`config.mk`:
```
export PLATFORM = asap7
export DESIGN_NAME = alu_op_sequencer
export DESIGN_NICKNAME = d
export VERILOG_FILES = /design/src/rtl/alu_op_sequencer.sv
export SDC_FILE = /design/constraint.sdc
export NUM_CORES = 1
export LEC_CHECK = 0
export ABC_AREA = 0
export BUFFER_PORTS_ARGS = -buffer_cell BUFx2_ASAP7_75t_R
export CAP_MARGIN = 15
export CELL_PAD_IN_SITES_DETAIL_PLACEMENT = 0
export CELL_PAD_IN_SITES_GLOBAL_PLACEMENT = 2
export CORE_ASPECT_RATIO = 0.7
export CORE_MARGIN = 2
export CORE_UTILIZATION = 40
export CORNER = BC
export DETAILED_ROUTE_END_ITERATION = 16
export PLACE_DENSITY = 0.91
export SETUP_SLACK_MARGIN = 30.0
export SYNTH_ARGS = -nofsm -noshare
export SYNTH_HDL_FRONTEND = slang
export SYNTH_SLANG_ARGS = --single-unit
```
`constraint.sdc`:
```
# times in ps, capacitances in fF
create_clock -name clk -period 270 [get_ports clk]
set_input_delay 27 -clock clk [delete_from_list [all_inputs] [get_ports clk]]
set_output_delay 27 -clock clk [all_outputs]
set_load 1 [all_outputs]
```
`src/rtl/alu_op_sequencer.sv`:
```
// alu_op_sequencer: multi-cycle controller for the 4-bit integer ALU.
// Takes one op at a time over a valid/ready request port, runs it, and holds
// the result on a valid/ready response port until it is consumed.
// AND/OR/XOR/XNOR/ADD/SUB finish one cycle after accept. MUL (shift-add) and
// SHL (one bit per step) iterate one step per cycle.
//
// Ports:
//   clk, rst_n          clock (rising edge), async active-low reset
//   in_valid/in_ready   request handshake; op, a, b sampled on accept
//   out_valid/out_ready response handshake; result held while out_valid=1
//   result [2*WIDTH-1:0]
//   busy                high while executing or holding a result
// Optional (`define ALU_FLAGS_EN): zero_flag, carry_flag, registered with result.
module alu_op_sequencer #(
  parameter int WIDTH = 4
) (
  input  logic               clk,
  input  logic               rst_n,
  input  logic               in_valid,
  output logic               in_ready,
  input  logic [2:0]         op,
  input  logic [WIDTH-1:0]   a,
  input  logic [WIDTH-1:0]   b,
  output logic               out_valid,
  input  logic               out_ready,
  output logic [2*WIDTH-1:0] result,
  output logic               busy
`ifdef ALU_FLAGS_EN
  ,
  output logic               zero_flag,
  output logic               carry_flag
`endif
);

  localparam int RW = 2*WIDTH;
  localparam logic [2:0] OP_AND = 3'b000, OP_OR  = 3'b001, OP_XOR = 3'b010,
                         OP_XNOR = 3'b011, OP_ADD = 3'b100, OP_SUB = 3'b101,
                         OP_MUL = 3'b110, OP_SHL = 3'b111;

  typedef enum logic [1:0] {IDLE, EXEC, DONE} state_t;

  state_t           state, state_nxt;
  logic [2:0]       op_r;
  logic [RW-1:0]    acc;     // result register; also the running accumulator / shifter
  logic [RW-1:0]    mcand;   // MUL multiplicand, shifted left each step
  logic [WIDTH-1:0] mplier;  // MUL multiplier, shifted right each step
  logic [WIDTH-1:0] cnt;     // remaining steps; WIDTH bits cover both WIDTH and b_max
  logic             accept;
  logic             last_step;
  logic [RW-1:0]    quick_res;
  logic [RW-1:0]    step_acc;

  assign in_ready  = (state == IDLE);
  assign out_valid = (state == DONE);
  assign busy      = (state == EXEC) || (state == DONE);
  assign result    = acc;
  assign accept    = in_valid && in_ready;
  assign last_step = (cnt == WIDTH'(1));

  // Value loaded into acc on accept. For MUL this is the cleared accumulator,
  // for SHL the unshifted operand (which is already final when b==0).
  always_comb begin
    quick_res = '0;
    case (op)
      OP_AND:  quick_res[WIDTH-1:0] = a & b;
      OP_OR:   quick_res[WIDTH-1:0] = a | b;
      OP_XOR:  quick_res[WIDTH-1:0] = a ^ b;
      OP_XNOR: quick_res[WIDTH-1:0] = ~(a ^ b);
      OP_ADD:  quick_res[WIDTH:0]   = {1'b0, a} + {1'b0, b};
      OP_SUB:  quick_res[WIDTH:0]   = {1'b0, a} - {1'b0, b};
      OP_MUL:  quick_res = '0;
      OP_SHL:  quick_res[WIDTH-1:0] = a;
      default: quick_res = '0;
    endcase
  end

  // One iteration of the op in flight.
  always_comb begin
    step_acc = acc << 1;
    if (op_r == OP_MUL)
      step_acc = acc + (mplier[0] ? mcand : '0);
  end

  always_ff @(posedge clk or negedge rst_n) begin
    if (!rst_n) state <= IDLE;
    else        state <= state_nxt;
  end

  always_comb begin
    state_nxt = state;
    case (state)
      IDLE: if (accept) begin
        if (op == OP_MUL || (op == OP_SHL && b != '0)) state_nxt = EXEC;
        else                                          state_nxt = DONE;
      end
      EXEC: if (last_step) state_nxt = DONE;
      DONE: if (out_ready) state_nxt = IDLE;
      default: state_nxt = IDLE;
    endcase
  end

`ifdef ALU_FLAGS_EN
  function automatic logic carry_of(input logic [2:0] o, input logic [RW-1:0] r);
    if (o == OP_ADD || o == OP_SUB) return r[WIDTH];
    if (o == OP_MUL || o == OP_SHL) return |r[RW-1:WIDTH];
    return 1'b0;
  endfunction
`endif

  always_ff @(posedge clk or negedge rst_n) begin
    if (!rst_n) begin
      op_r   <= '0;
      acc    <= '0;
      mcand  <= '0;
      mplier <= '0;
      cnt    <= '0;
`ifdef ALU_FLAGS_EN
      zero_flag  <= 1'b0;
      carry_flag <= 1'b0;
`endif
    end else begin
      case (state)
        IDLE: if (accept) begin
          op_r   <= op;
          acc    <= quick_res;
          mcand  <= {{WIDTH{1'b0}}, a};
          mplier <= b;
          cnt    <= (op == OP_MUL) ? WIDTH'(WIDTH) : b;
`ifdef ALU_FLAGS_EN
          zero_flag  <= (quick_res == '0);
          carry_flag <= carry_of(op, quick_res);
`endif
        end
        EXEC: begin
          acc    <= step_acc;
          mcand  <= mcand << 1;
          mplier <= mplier >> 1;
          cnt    <= cnt - WIDTH'(1);
`ifdef ALU_FLAGS_EN
          if (last_step) begin
            zero_flag  <= (step_acc == '0);
            carry_flag <= carry_of(op_r, step_acc);
          end
`endif
        end
        default: ;
      endcase
    end
  end

endmodule

```
==> results.tsv <==
metric	value	unit
status	finished, violations left	
wire length on M2	372	um
Worst VDD drop	5940	uV
post-layout min period	236	ps
area delta synth->final	12.3	%
Post-CTS Setup Repair Bufs	0	
vias in the first global route	2659	
Worst Setup End Kind	flop	
Slew Limit Fails	0	
Leak Pwr	24.1	nW
clock latency on the worst-skew pair	41	ps
H-tree Lvls	2	
ratio of cells with drive above 1 in the final layout	0.348	
slew margin rel.	0.678	
Cell Area, Synth	38.2	sq um
CTS tree	built	
Final ANT Viol Nets	0	
count of final hold-check violations	4	
NetSw	496	uW
number of diodes	0	
Clock Skew	2.08	ps
R2R cell count	7	
Switching Share	0.415	
crit path DAT	272	ps
Vias	3122	
Tightest Pin Transition	103	ps
Clock Power Share	0.131	
Final Cycle Share	0.875	
dpl ws	15.2	ps
largest net degree at the start of global routing	30	
port buffer count	25	
R2R Setup Slk	34	ps
setup_tns	0	ps
max cap viols	0	
Post-synth ARST share	1.00	
Core Region	90.9	sq um
Reg power frac	0.288	
worst r2r src	mplier[0]	
commonest non-fill, non-tap cells in the layout	30 x INVx1, 29 x DFFASRHQNx1, 29 x TIEHIx1	
Final Util	0.472	
internal power component	698	uW
Non-Filler Instances	406	
Min-Delay Path Class	in -> async	
routed len/inst	2.16	um
dpl cell area	41.8	sq um
Initial Utilization	0.421	
DR pass1 iterations	4	
Most used DFF post-synth	DFFASRHQNx1	
Routed Wire Length	875	um
power per cell area	27800	nW/um^2
final setup fails	0	
clock sinks	29	
GR Util M2	0.140	
# DRC	0	
Worst setup startpoint	mplier[0]	
DP Wirelength	655	um
Fill cells	474	
GRT busiest layer	M2	
M3 Use GR	0.0993	
Die W	15.7	um
DIE AREA	191	sq um
M4 Resource Use GR	0.0215	
CP Class	reg -> reg	
# nets final	365	
Max Clk Rate	4.23	GHz
GRT Residual Overflow	0	
Critical Path RT	306	ps
first-pass GRT wire length	1390	um
CTS max path bufs	2	
Routed M3 length	399	um
IO Pins	26	
die height	12.2	um
1st-iter DRT viols	120	
fin area	42.9	sq um
site row count	29	
Syn Area/Cell	0.126	sq um
CP Launch Type	flop	
routed wl M4	85	um
GP Congestion	0.561	
routed vias/inst	7.69	
failing checks	hold timing	
clock-pin slew of the registers on the worst-case setup and hold paths	15	ps
leading cell type in the layout, fill and taps excluded	INVx1	
total global-route track usage	0.0553	
setup slack after layout	33.8	ps
Reg2Reg Capture Point	result[6]	
highest fanout seen on the critical path	20	
#FFs+latches synth	29	
RSZ-0062 raised after global routing	false	
Yosys cell types	37	
Clock Tree Root	BUFx4	
Worst Setup EP	result[6]	
cts bufs inserted	5	
combinational share of power	0.581	
Hold Slack	-1.51	ps
placed cell count	397	
yosys warns	1	
Seq/Total Area, Yosys	0.288	
post_cts resized	0	
Mapped Cells	303	
-- power by group through the flow --
stage	combinational, mW	clock [mW]	sequential [mW]
finish	0.694	0.157	0.344
global route	0.722	0.164	0.350
CTS	0.693	0.159	0.343
detailed placement	0.690	0	0.347
global placement	0.689	0	0.347
floorplan	0.637	0	0.306
-- through the flow --
step / total power [mW] / hold slack (ps)
2_1_floorplan: 0.943 / 10.1
3_3_place_gp: 1.04 / 38.1
3_5_place_dp: 1.04 / 38.5
4_1_cts: 1.19 / 0.416
5_1_grt: 1.24 / 0.952
6_report: 1.19 / -1.51
-- critical path: stages, from the launching register on --
cell	delay (ps)
DFFASRHQNx1	53
BUFx6f	24
OR2x2	21
XNOR2x2	29
OA33x2	30
OAI22x1	12
XNOR2x2	27
AO222x2	30
-- layer usage --
metal | part of all wire | vias to the layer above
M1 | - | 1120
M2 | 0.43 | 1788
M3 | 0.46 | 192
M4 | 0.097 | 22
M5 | 0.021 | 0
M6 | 0 | 0
M7 | 0 | -
-- registers in the layout (all words and copies together), names as in the netlist --
signal and count:
mcand 8, result 8, mplier 4, op_r 3, cnt 4, state 2
-- what timing repair did --
| item | CTS | global route |
|---|---|---|
| hold buffers | 0 | 1 |
| endpoints found under the hold margin | 0 | 1 |
| setup endpoints to repair | 0 | 0 |
-- worst min path at each step --
| stage | start | endpoint | slack, ps | depth (start not counted) |
|---|---|---|---|---|
| floorplan | rst_n | cnt[0] | 10 | 0 |
| global placement | mplier[1] | mplier[1] | 38 | 1 |
| detailed placement | mplier[3] | mplier[3] | 39 | 1 |
| CTS | out_ready | state[1] | 0.4 | 3 |
| global route | rst_n | result[7] | 1 | 1 |
| finish | rst_n | result[7] | -2 | 1 |
-- cell type report --
class / count / area [sq um] / share of cell area
Clock buffer: 8 / 1.05 / 0.0244
Inverter: 32 / 1.43 / 0.0333
Multi-Input combinational cell: 218 / 24.0 / 0.560
Sequential cell: 29 / 11.0 / 0.256
Tap cell: 58 / 1.69 / 0.0394
Tie cell: 29 / 1.27 / 0.0295
Timing Repair Buffer: 32 / 2.48 / 0.0577
-- logic make-up (layout without fill, tap and decap cells) --
group | count (synthesis) | in the layout | share of synthesized area
fa+ha+maj | 11 | 11 | 0.0435
compound gates | 92 | 92 | 0.275
simple gates | 96 | 96 | 0.229
flops | 29 | 29 | 0.288
other cells | 1 | 29 | 0.00114
xor+xnor | 19 | 19 | 0.0809
buf+inv | 55 | 72 | 0.0828
-- synthesized netlist by cell type, types with 12 or more instances --
master / instances / area, sq um
INVx1: 30 / 1.31
OR3x1: 20 / 1.75
AND3x1: 13 / 1.14
BUFx2: 19 / 1.39
AO21x1: 28 / 2.45
DFFASRHQNx1: 29 / 11.0
XNOR2x2: 12 / 1.92
OA21x2: 13 / 1.33
NOR2x1: 12 / 1.05
NAND2x1: 15 / 1.31
OA211x2: 12 / 1.40
AND2x2: 12 / 1.05
Power figures use the tool's default switching activity.
